--- config.mk ---
export PLATFORM = asap7
export DESIGN_NAME = mul_sched
export DESIGN_NICKNAME = d
export VERILOG_FILES = /design/src/rtl/mul_sched.sv
export SDC_FILE = /design/constraint.sdc
export NUM_CORES = 1
export LEC_CHECK = 0
export BUFFER_PORTS_ARGS = -buffer_cell BUFx2_ASAP7_75t_R
export CAP_MARGIN = 10
export CORE_MARGIN = 1.2
export CORE_UTILIZATION = 38
export CORNER = TC
export CTS_BUF_LIST = BUFx16f_ASAP7_75t_R
export DETAILED_ROUTE_END_ITERATION = 12
export PLACE_DENSITY = 0.79
export SKIP_CTS_REPAIR_TIMING = 1
export SLEW_MARGIN = 20
export SYNTH_ARGS = -nofsm -noshare
export SYNTH_HDL_FRONTEND = slang
export SYNTH_SLANG_ARGS = --single-unit
--- constraint.sdc ---
# times in ps, capacitances in fF
create_clock -name clock -period 583 [get_ports clock]
set_clock_uncertainty 10 [all_clocks]
set_input_delay 29.15 -clock clock [delete_from_list [all_inputs] [get_ports clock]]
set_output_delay 29.15 -clock clock [all_outputs]
set_load 2 [all_outputs]
--- src/rtl/mul_sched.sv ---
// mul_sched: round-robin arbiter sharing one 8x8 multiplier among NREQ requesters,
// holding operands LAT cycles and returning the tagged 16-bit product.
module mul_sched #(
  parameter int NREQ = 4,
  parameter int LAT  = 2,
  parameter int IDW  = 2
) (
  input  logic              clock,
  input  logic              reset,
  input  logic [NREQ-1:0]   req_valid,
  input  logic [8*NREQ-1:0] req_a,
  input  logic [8*NREQ-1:0] req_b,
  output logic [NREQ-1:0]   req_ready,
  output logic [7:0]        mul_a,
  output logic [7:0]        mul_b,
  input  logic [15:0]       mul_result,
  output logic              rsp_valid,
  output logic [15:0]       rsp_data,
  output logic [IDW-1:0]    rsp_id,
  input  logic              rsp_ready,
  output logic              busy
);
  localparam int CW = $clog2(LAT + 1);
  typedef enum logic [1:0] {IDLE, BUSY, RESP} state_t;
  state_t         state;
  logic [IDW-1:0] rr_ptr, gnt_id, g, idx;
  logic [CW-1:0]  cnt;
  logic           found;
  // first valid requester at or after rr_ptr, wrapping
  always_comb begin
    found = 1'b0;
    g = '0;
    idx = '0;
    for (int k = 0; k < NREQ; k++) begin
      idx = IDW'((int'(rr_ptr) + k) % NREQ);
      if (!found && req_valid[idx]) begin
        found = 1'b1;
        g = idx;
      end
    end
  end
  assign req_ready = (state == IDLE && found && !reset) ? NREQ'(1) << g : '0;
  assign rsp_valid = state == RESP;
  assign busy      = state != IDLE;
  always_ff @(posedge clock) begin
    if (reset) begin
      state    <= IDLE;
      rr_ptr   <= '0;
      cnt      <= '0;
      gnt_id   <= '0;
      mul_a    <= '0;
      mul_b    <= '0;
      rsp_data <= '0;
      rsp_id   <= '0;
    end else begin
      case (state)
        IDLE: if (found) begin
          mul_a  <= req_a[{g, 3'b000} +: 8];
          mul_b  <= req_b[{g, 3'b000} +: 8];
          gnt_id <= g;
          cnt    <= CW'(LAT - 1);
          state  <= BUSY;
        end
        BUSY: if (cnt == '0) begin
          rsp_data <= mul_result;
          rsp_id   <= gnt_id;
          state    <= RESP;
        end else begin
          cnt <= cnt - 1'b1;
        end
        RESP: if (rsp_ready) begin
          state  <= IDLE;
          rr_ptr <= (gnt_id == IDW'(NREQ - 1)) ? '0 : gnt_id + 1'b1;
        end
        default: state <= IDLE;
      endcase
    end
  end
endmodule

-- After elaboration in Yosys (flattened, before gate mapping)
Index checks and enable logic that the tools add are counted.
W data, S select, Z words.
- eq/ne operators: 7
- shifts and indexed selects: 3
- reductions and logical operators: 18
- add/subtract/negate cells: 5
- mux-type cells: 24
- $lt $le $gt $ge: 4
- operator list (kind ; count):
    $shiftx A32 B6 Y8 ; 2
    $mux W2 ; 9
    $lt A2 B3 Y1 const B ; 4
    $bmux W1 S2 ; 4
    $mux W1 ; 8
    $ne A2 B2 Y1 const B ; 3
    $pmux W2 S3 ; 1
    $reduce_and A2 Y1 ; 3
    $reduce_and A3 Y1 ; 2
    $logic_and A1 B1 Y1 ; 5
    $add A2 B1 Y2 const B ; 2
    $add A2 B2 Y2 const B ; 2
    $eq A2 B2 Y1 const B ; 2
    $logic_not A1 Y1 ; 4
    $logic_not A2 Y1 ; 2
    $mux W4 ; 1
    $pmux W2 S2 ; 1
    $reduce_bool A2 Y1 ; 2
    $shl A1 B2 Y4 const A ; 1
    $eq A2 B1 Y1 const B ; 1
    $ne A2 B1 Y1 const B ; 1
    $sub A2 B1 Y2 const B ; 1
- input bits: 87
- bits in registers: 42
- logic and storage cells: 69
- output and inout bits: 40

-- Longest topological paths before layout
Gate-level depths: netlist (run 1).
- depth after elaboration: 15
- depth in mapped cells: 7
- gate-level depth less buffers: 6

-- Worst setup path after synthesis (run 1)
OpenSTA, ideal clock, no wires.
- path kind: register to register
- start point: register state[0]
- end point: register rsp_data[10]
- period minus slack after synthesis: 286.0 ps
- path slack: 297.0 ps
- path buffers: 2
- cell stages (with the launch flop): 8
- data arrival time: 255.9 ps
- library setup time: 20.1 ps
- required time: 552.9 ps
- cell sequence: DFFHQNx1 -> INVx1 -> NAND2x1 -> OR3x1 -> BUFx2 -> BUFx2 -> NAND2x1 -> OA211x2
- word-level cells in the longest chain between the ends: 2
- RTL lines (what ; line ; source):
    start: declaration ; 25 ; state_t state;
    start signal: assignment ; 47 ; state <= IDLE;
    start signal: assignment ; 62 ; state <= BUSY;
    start signal: assignment ; 67 ; state <= RESP;
    $eq A2 B1 Y1 ; 56 ; case (state)
    $reduce_and A2 Y1 (no line) ; -- ;
    end signal: assignment ; 65 ; rsp_data <= mul_result;
    end: declaration ; 18 ; output logic [15:0] rsp_data,
No other way between the ends.
A chain may end at the register's enable or synchronous reset.

-- Worst setup path after layout (run 1)
- start point: register rr_ptr[0]
- end point: output req_ready[3]
- word-level cells in the longest chain between the ends: 15
- elaborated cells on any way between the ends: 29
- those cells by class: 3 x add/sub; 1 x shift; 17 x mux; 8 x reduce/logical
- RTL lines (what ; line ; source):
    start: declaration ; 26 ; logic [IDW-1:0] rr_ptr, gnt_id, g, idx;
    start signal: assignment ; 73 ; rr_ptr <= (gnt_id == IDW'(NREQ - 1)) ? '0 : gnt_id + 1'b1;
    branches (longest 14 deep; another with $add A2 B1 Y2) ; -- ;
    $mux W4 (*) ; 42 ; assign req_ready = (state == IDLE && found && !reset) ? NREQ'(1) << g : '0;
    end: declaration ; 13 ; output logic [NREQ-1:0] req_ready,
Every way passes the cells marked *. The select of a mux whose other input is x is not followed.

==> results of run 1 <==
[Yosys cell counts, drive strengths merged, types with 2 or more instances]
cell    count  share of area, %
BUF        16               3.8
OA211      23               8.2
AO222       6               3.2
AO21       29               7.7
AOI21       3               1.1
AND3        5               1.3
INV        46               6.1
OR3         2              0.53
OR4         2              0.67
AND2       48                13
AO221      11               4.9
DFFHQN     42                37
NAND2      22               5.9
OA21       10               3.1
[worst reg2reg max path, stage by stage (launching register included)]
cell and delay, ps:
DFFHQNx1 58, AND2x2 28, AO21x1 25, AO221x2 75, AND2x2 48, OA21x2 24, AO221x1 30
[power groups by stage]
stage	sequential (mW)	combinational, mW	clock (mW)
after CTS	0.112	0.0873	0.107
final	0.112	0.0865	0.106
after detailed placement	0.114	0.0871	0
after global routing	0.113	0.0917	0.110
after floorplan	0.113	0.0627	0
after global placement	0.114	0.0864	0
[state kept, by name, indices dropped and copies added, names as in the netlist]
register  count
rsp_data     16
state         2
cnt           2
mul_b         8
mul_a         8
rsp_id        2
rr_ptr        2
gnt_id        2
[worst paths after layout]
path              startpoint      endpoint  slack (ps)
hold / removal     rsp_ready      state[1]          12
hold reg to reg       cnt[1]        cnt[1]          59
setup reg to reg   rr_ptr[1]      mul_b[5]         280
setup / recovery   rr_ptr[0]  req_ready[3]         244
[kinds of logic after synthesis]
family,Yosys count,share of synthesized area [%]
buf+inv,62,9.96
xor+xnor,1,0.489
simple gates,82,22.9
compound gates,84,29.3
flops,42,37.4
[per-layer routing]
metal / vias to the layer above / routed length, µm
M7: - / 0
M3: 191 / 293
M1: 1152 / -
M5: 0 / 43
M2: 1282 / 298
M6: 0 / 0
M4: 49 / 130
[layout make-up]
class / count / area [µm²]
fill: 459 / 37.4
multi-input combinational: 167 / 17.3
sequential: 42 / 12.2
timing repair buffer: 129 / 9.43
inverter: 46 / 2.01
clock buffer: 6 / 1.92
tap: 66 / 1.92
clock inverter: 2 / 0.117
==> summary.txt, run 1 <==
Status - completed
Register share of total power - 36.9%
Most Crowded Layer GR - M2
Netlist cell types - 23
Setup TNS Final - 0 ps
Initial Util - 39.8%
Clock tree buffer depth - 2
Clock Tree Root - BUFx16f
Lkg Pwr - 40.6 nW
DP HPWL - 618 µm
Worst Path Buf+Inv - 1
Layout area overhead - 37.1%
Critical path depth - 5
Initial drt markers - 72
Row Count - 33
Number of iterations in the first detailed-routing pass - 4
Fin. max-slew vios - 0
Fin crit share - 58.1%
Critical path launch point type - flop
Number of synthesized register bits - 42
GRT Total Usage - 6.82%
Clock Power Share - 34.7%
Number of inserted diodes - 0
Most common cell after layout, fill and taps aside - BUFx2
Die height - 11.7 µm
GRT M3 Usage - 11.0%
Setup WS post-layout - 244 ps
WHS - 11.9 ps
Pin count of the biggest net entering global routing - 37
Crit. End Element - output pin
Critical Path AT - 300 ps
Logic pwr share - 28.4%
RSZ-0062 raised after global routing - no
Switching part of the total - 26.6%
Worst path max stage delay - 74 ps
Post-synthesis sequential area ratio - 37.4%
Latest clock arrival within the worst-skew pair - 40 ps
Vias per cell - 5.84
Clk sinks - 42
H-tree levels - 2
Final wirelength - 765 µm
Cell Pwr Density - 6780 nW/µm²
Reg2reg path depth - 6
Worst EP required - 544 ps
Slowest cell on crit path - AND3x1
Critical Path Fanout Max - 19
Final instance area - 44.9 µm²
Global route overflow - 0
Final RePlAce weighted congestion - 0.525
Hold Fails Final Rpt - 0
IO Pins - 127
Slew @ Worst Pin - 133 ps
Via Count - 2,674
Most frequent cells in the layout - 127 x BUFx2, 48 x AND2x2, 47 x INVx1
Slew margin rel. - 58.6%
Syn Inst Count - 271
Cell Area, Placed - 42.8 µm²
CP top delay family - simple AND/OR/NAND/NOR gates
Hold Crit Depth - 3
Critical Path, Cell by Cell - AO21x1, OA22x2, AND3x1, AND2x2, BUFx2
Avg Cell Area, Syn - 0.121 µm²
Nets@finish - 478
Fmax - 2950 MHz
Die Wd - 11.7 µm
Warnings from Yosys - 1
Internal power - 223 µW
Vias in the first global route - 2,629
Clock slew at reported path FFs - 11 ps
Period minus WS final - 339 ps
Util after Layout - 54.6%
Fin cells - 458
Power Total - 305 µW
Place WS - 263 ps
Final setup fails - 0
Dpl cells - 449
First-pass GRT wire length - 1.22 mm
Worst VDD drop - 2.57 mV
WS Path Type - reg -> out
I/O Buffers - 126
Total net switching power - 81.1 µW
ANT nets after route - 0
Routing usage on M4 - 5.44%
TritonCTS clock tree - built
Fraction of layout cells with a size suffix above 1 - 58.2%
Async SR Flop Fraction - 0%
Core ar. - 82.3 µm²
Top_reg_cell synth - DFFHQNx1
Die area - 137 µm²
TritonCTS Buffers - 5
Routed WL per cell - 1.67 µm
Max Cap Viol - 0
Worst hold path class - in -> reg
M2 usage - 14.8%
Mapped cell area - 32.8 µm²
Residual DRC - 0
Syn nets - 358
No activity file was read; power rests on OpenSTA's default activity.
==> run 2, diff against run 1 <==
--- a/config.mk
+++ b/config.mk
@@ -12,7 +12,7 @@
 export CORNER = TC
 export CTS_BUF_LIST = BUFx16f_ASAP7_75t_R
 export DETAILED_ROUTE_END_ITERATION = 12
-export PLACE_DENSITY = 0.79
+export PLACE_DENSITY = 0.82
 export SKIP_CTS_REPAIR_TIMING = 1
 export SLEW_MARGIN = 20
 export SYNTH_ARGS = -nofsm -noshare
==> constraint.sdc (replaced) <==
# times in ps, capacitances in fF
create_clock -name clock -period 284 [get_ports clock]
set_clock_uncertainty 10 [all_clocks]
set_input_delay 14.2 -clock clock [delete_from_list [all_inputs] [get_ports clock]]
set_output_delay 14.2 -clock clock [all_outputs]
set_load 2 [all_outputs]
==> summary.txt, run 2 (synthesis gave the netlist of run 1 again) <==
Status - complete, but fails checks (was completed)
Failing checks - setup timing
Fraction of layout cells with a size suffix above 1 - 62.1% (was 58.2%)
Vias per cell - 6.04 (was 5.84)
IO Pins - 127 (unchanged)
Latest clock arrival within the worst-skew pair - 41 ps (was 40 ps)
Fin. max-slew vios - 0 (unchanged)
Reg2reg path depth - 8 (was 6)
M3 WL post-DR - 373 µm (was 293 µm)
Die Wd - 11.7 µm (unchanged)
DP HPWL - 649 µm (was 618 µm)
I/O Buffers - 126 (unchanged)
Fin crit share - 102%
Period minus WS final - 290 ps
Routed WL per cell - 1.80 µm (was 1.67 µm)
Seq. cell area - 12.2 µm² (unchanged)
Vias in the first global route - 2,904 (was 2,629)
Critical Path Fanout Max - 6 (was 19)
H-tree levels - 2 (unchanged)
Most frequent cells in the layout - 141 x BUFx2, 45 x INVx1, 44 x AND2x2 (was 127 x BUFx2, 48 x AND2x2, 47 x INVx1)
Clk sinks - 42 (unchanged)
Biggest register - rsp_data (unchanged)
Most common cell after layout, fill and taps aside - BUFx2 (unchanged)
ANT nets after route - 0 (unchanged)
Final setup fails - 11 (was 0)
Initial Util - 39.8% (unchanged)
Critical path launch point type - flop (unchanged)
WS Path Type - reg -> reg (was reg -> out)
RSZ-0062 raised after global routing - yes (was no)
Power Total - 628 µW (was 305 µW)
Number of inserted diodes - 0 (unchanged)
R2R Path End - mul_a[7] (was mul_b[5])
TritonCTS clock tree - built (unchanged)
M4 wire len - 143 µm (was 130 µm)
TritonCTS Buffers - 5 (unchanged)
Worst EP required - 309 ps (was 544 ps)
R2R Setup Slk - -6 ps (was 280 ps)
M2 WL - 323 µm (was 298 µm)
Via Count - 2,967 (was 2,674)
Worst Hold Endpoint - state[1] (unchanged)
GRT Total Usage - 7.35% (was 6.82%)
Multi-input gate area - 17.6 µm² (was 17.3 µm²)
Number of iterations in the first detailed-routing pass - 3 (was 4)
Max Cap Viol - 0 (unchanged)
Hold wc startpoint - reset (was rsp_ready)
Final wirelength - 886 µm (was 765 µm)
R2R Path Start - rr_ptr[1] (unchanged)
Cell Pwr Density - 12,900 nW/µm² (was 6780 nW/µm²)
First-pass GRT wire length - 1.32 mm (was 1.22 mm)
Slew @ Worst Pin - 73.4 ps (was 133 ps)
Hold Crit Depth - 3 (unchanged)
Fmax - 3450 MHz
Critical Path AT - 315 ps (was 300 ps)
Clock tree buffer depth - 2 (unchanged)
Die area - 137 µm² (unchanged)
Final RePlAce weighted congestion - 0.534 (was 0.525)
Worst VDD drop - 4.78 mV (was 2.57 mV)
Residual DRC - 0 (unchanged)
Global route overflow - 0 (unchanged)
Nets@finish - 511 (was 478)
Pin count of the biggest net entering global routing - 38 (was 37)
Die height - 11.7 µm (unchanged)
Crit. End Element - flop (was output pin)
Lkg Pwr - 46.4 nW (was 40.6 nW)
Layout area overhead - 48.2% (was 37.1%)
Fillers - 408 (was 459)
Regs by FF count - rsp_data (16), mul_a (8), mul_b (8) (unchanged)
Clock Tree Root - BUFx16f (unchanged)
Max FFs per register - 16 (unchanged)
Setup WS post-layout - -5.57 ps (was 244 ps)
Clock slew at reported path FFs - 11 ps (about the same)
Core ar. - 82.3 µm² (unchanged)
Slew margin rel. - 77.1% (was 58.6%)
Hold Fails Final Rpt - 0 (unchanged)
Initial drt markers - 88 (was 72)
WHS - 1.44 ps (was 11.9 ps)
Row Count - 33 (unchanged)
Worst hold path class - in -> reg (unchanged)
## run 2: worst max-delay path, stage by stage, from the launching register on
cell and delay (ps):
DFFHQNx1 62, AND2x2 28, AO21x1 25, AO221x2 44, BUFx12f 23, BUFx6f 18, AND2x2 19, OA21x2 22
AO221x1 30
## run 2: per-layer routing
| layer | vias to the layer above | global-route usage, % | share of wire [%] |
|---|---|---|---|
| M1 | 1218 | - | - |
| M2 | 1468 | 15.1 | 36 |
| M3 | 233 | 13.3 | 42 |
| M4 | 48 | 5.33 | 16 |
| M5 | 0 | 2.64 | 5.3 |
| M6 | 0 | 0 | 0 |
| M7 | - | 0 | 0 |
## run 2: area by class of cell
| cell class | count | share of cell area (%) |
|---|---|---|
| Clock buffer | 5 | 3.30 |
| Clock inverter | 3 | 0.360 |
| Inverter | 46 | 4.17 |
| Multi-Input combinational cell | 167 | 36.3 |
| Sequential cell | 42 | 25.2 |
| Tap cell | 66 | 3.96 |
| Timing Repair Buffer | 162 | 26.7 |
## run 2: worst max-delay path by stage
stage,start,endpoint,cells past startpoint
after detailed placement,rr_ptr[1],mul_a[1],7
after CTS,state[1],req_ready[0],4
after floorplan,rr_ptr[1],mul_b[4],7
final,rr_ptr[1],mul_a[7],8
after global routing,rr_ptr[1],req_ready[0],6
after global placement,rr_ptr[1],mul_b[7],7
## run 2: report_power, final
group / switching, mW / total [mW] / internal [mW]
Sequential: 0.0143 / 0.231 / 0.216
Combinational: 0.0908 / 0.203 / 0.112
Clock: 0.0705 / 0.195 / 0.124
## run 2: per-stage QoR
stage	std cells	setup TNS [ps]	worst slack, ps	util (%)	area, µm²
after floorplan	271	0	5.28	-	32.8
after global placement	455	0	16.3	52.9	43.5
after detailed placement	455	0	13.0	52.9	43.5
after CTS	463	-55.7	-19.9	55.0	45.3
after global routing	491	-102	-10.3	59.0	48.6
final	491	-41.8	-5.57	59.0	48.6
==> run 3, diff against run 2 <==
--- a/config.mk
+++ b/config.mk
@@ -12,7 +12,7 @@
 export CORNER = TC
 export CTS_BUF_LIST = BUFx16f_ASAP7_75t_R
 export DETAILED_ROUTE_END_ITERATION = 12
-export PLACE_DENSITY = 0.82
+export PLACE_DENSITY = 0.75
 export SKIP_CTS_REPAIR_TIMING = 1
 export SLEW_MARGIN = 20
 export SYNTH_ARGS = -nofsm -noshare
--- a/constraint.sdc
+++ b/constraint.sdc
@@ -3,4 +3,4 @@
 set_clock_uncertainty 10 [all_clocks]
 set_input_delay 14.2 -clock clock [delete_from_list [all_inputs] [get_ports clock]]
 set_output_delay 14.2 -clock clock [all_outputs]
-set_load 2 [all_outputs]
+set_load 0.5 [all_outputs]
==> summary.txt, run 3 (synthesis gave the netlist of run 1 again) <==
Cell Area, Placed - 43.5 µm² (about the same)
Biggest register - rsp_data (unchanged)
Critical Path Fanout Max - 19 (was 6)
First-pass GRT wire length - 1.26 mm (was 1.32 mm)
H-tree levels - 2 (unchanged)
ANT nets after route - 0 (unchanged)
Clk sinks - 42 (unchanged)
Final instance area - 48.2 µm² (was 48.6 µm²)
Regs by FF count - rsp_data (16), mul_a (8), mul_b (8) (unchanged)
Residual DRC - 0 (unchanged)
Most common cell after layout, fill and taps aside - BUFx2 (unchanged)
Initial drt markers - 83 (was 88)
TritonCTS clock tree - built (unchanged)
Worst VDD drop - 4.03 mV (was 4.78 mV)
Routed WL per cell - 1.74 µm (was 1.80 µm)
Hold Fails Final Rpt - 0 (unchanged)
I/O Buffers - 126 (unchanged)
Failing checks - setup timing (unchanged)
Multi-input gate area - 17.5 µm² (was 17.6 µm²)
Latest clock arrival within the worst-skew pair - 40 ps (was 41 ps)
Lkg Pwr - 45.5 nW (was 46.4 nW)
Fmax - 3400 MHz (was 3450 MHz)
Die area - 137 µm² (unchanged)
Util after Layout - 58.5% (was 59.0%)
Max FFs per register - 16 (unchanged)
Slew margin rel. - 79.4% (was 77.1%)
Vias in the first global route - 2,819 (was 2,904)
WS Path Type - reg -> out (was reg -> reg)
Clock tree buffer depth - 2 (unchanged)
R2R Path Start - rr_ptr[1] (unchanged)
M2 WL - 308 µm (was 323 µm)
Critical path launch point type - flop (unchanged)
Pin count of the biggest net entering global routing - 35 (was 38)
Core ar. - 82.3 µm² (unchanged)
Fillers - 453 (was 408)
Number of inserted diodes - 0 (unchanged)
Setup TNS Final - -109 ps (was -41.8 ps)
Final RePlAce weighted congestion - 0.541 (was 0.534)
Final setup fails - 18 (was 11)
Clock slew at reported path FFs - 11 ps (about the same)
IO Pins - 127 (unchanged)
Setup WS post-layout - -9.72 ps (was -5.57 ps)
TritonCTS Buffers - 5 (unchanged)
Worst EP required - 260 ps (was 309 ps)
Seq. cell area - 12.3 µm² (was 12.2 µm²)
Initial Util - 39.8% (unchanged)
Crit. End Element - output pin (was flop)
Number of iterations in the first detailed-routing pass - 4 (was 3)
Via Count - 2,945 (was 2,967)
M3 WL post-DR - 343 µm (was 373 µm)
M4 wire len - 152 µm (was 143 µm)
RSZ-0062 raised after global routing - yes (unchanged)
Most frequent cells in the layout - 141 x BUFx2, 45 x INVx1, 44 x AND2x2 (unchanged)
Status - complete, but fails checks (unchanged)
Slew @ Worst Pin - 66.0 ps (was 73.4 ps)
Critical Path AT - 270 ps (was 315 ps)
Fin crit share - 103% (was 102%)
Place WS - 0.870 ps (was 13.0 ps)
WHS - 0.820 ps (was 1.44 ps)
Worst hold path class - in -> reg (unchanged)
Die Wd - 11.7 µm (unchanged)
Row Count - 33 (unchanged)
CP startpoint - rr_ptr[1] (unchanged)
Final wirelength - 849 µm (was 886 µm)
Max Cap Viol - 0 (unchanged)
GRT Total Usage - 6.99% (was 7.35%)
Fin cells - 488 (was 491)
Dpl cells - 454 (was 455)
Power Total - 617 µW (was 628 µW)
Clock Tree Root - BUFx16f (unchanged)
Cell Pwr Density - 12,800 nW/µm² (was 12,900 nW/µm²)
Fin. max-slew vios - 0 (unchanged)
Global route overflow - 0 (unchanged)
Vias per cell - 6.03 (was 6.04)
Hold wc startpoint - reset (unchanged)
Die height - 11.7 µm (unchanged)
Nets@finish - 508 (was 511)
Layout area overhead - 46.9% (was 48.2%)
DP HPWL - 627 µm (was 649 µm)
Period minus WS final - 294 ps (was 290 ps)
Fraction of layout cells with a size suffix above 1 - 61.8% (was 62.1%)
[run 3: worst max-delay path: stages, from the launching register on]
cell and delay [ps]:
DFFHQNx1 64, OA211x2 34, OA22x2 28, AND3x1 29, BUFx6f 25, AND2x2 26
BUFx2 17
[run 3: area by class of cell]
cell class                      instances  share of cell area (%)
Tap cell                               66                    4.00
Inverter                               46                    4.21
Timing Repair Buffer                  159                    26.2
Clock buffer                            5                    3.33
Multi-Input combinational cell        167                    36.3
Clock inverter                          3                   0.515
Sequential cell                        42                    25.5
[run 3: metal layers]
| metal | share of wire [%] | vias to the layer above | GRT usage (%) |
|---|---|---|---|
| M3 | 40 | 224 | 11.6 |
| M7 | 0 | - | 0 |
| M5 | 5.2 | 0 | 2.52 |
| M4 | 18 | 48 | 5.94 |
| M1 | - | 1212 | - |
| M2 | 36 | 1461 | 14.7 |
| M6 | 0 | 0 | 0 |
[run 3: path summary, 6_finish.rpt]
path,endpoint,slack [ps],cells past startpoint
worst max-delay path,req_ready[3],-10,6
worst min-delay path,state[0],0.8,3
worst max register to register,mul_b[4],-9,6
worst min register to register,cnt[1],58,2
[run 3: report_power, final]
part / internal (mW) / switching [mW]
combinational: 0.110 / 0.0763
clock: 0.127 / 0.0734
sequential: 0.216 / 0.0138
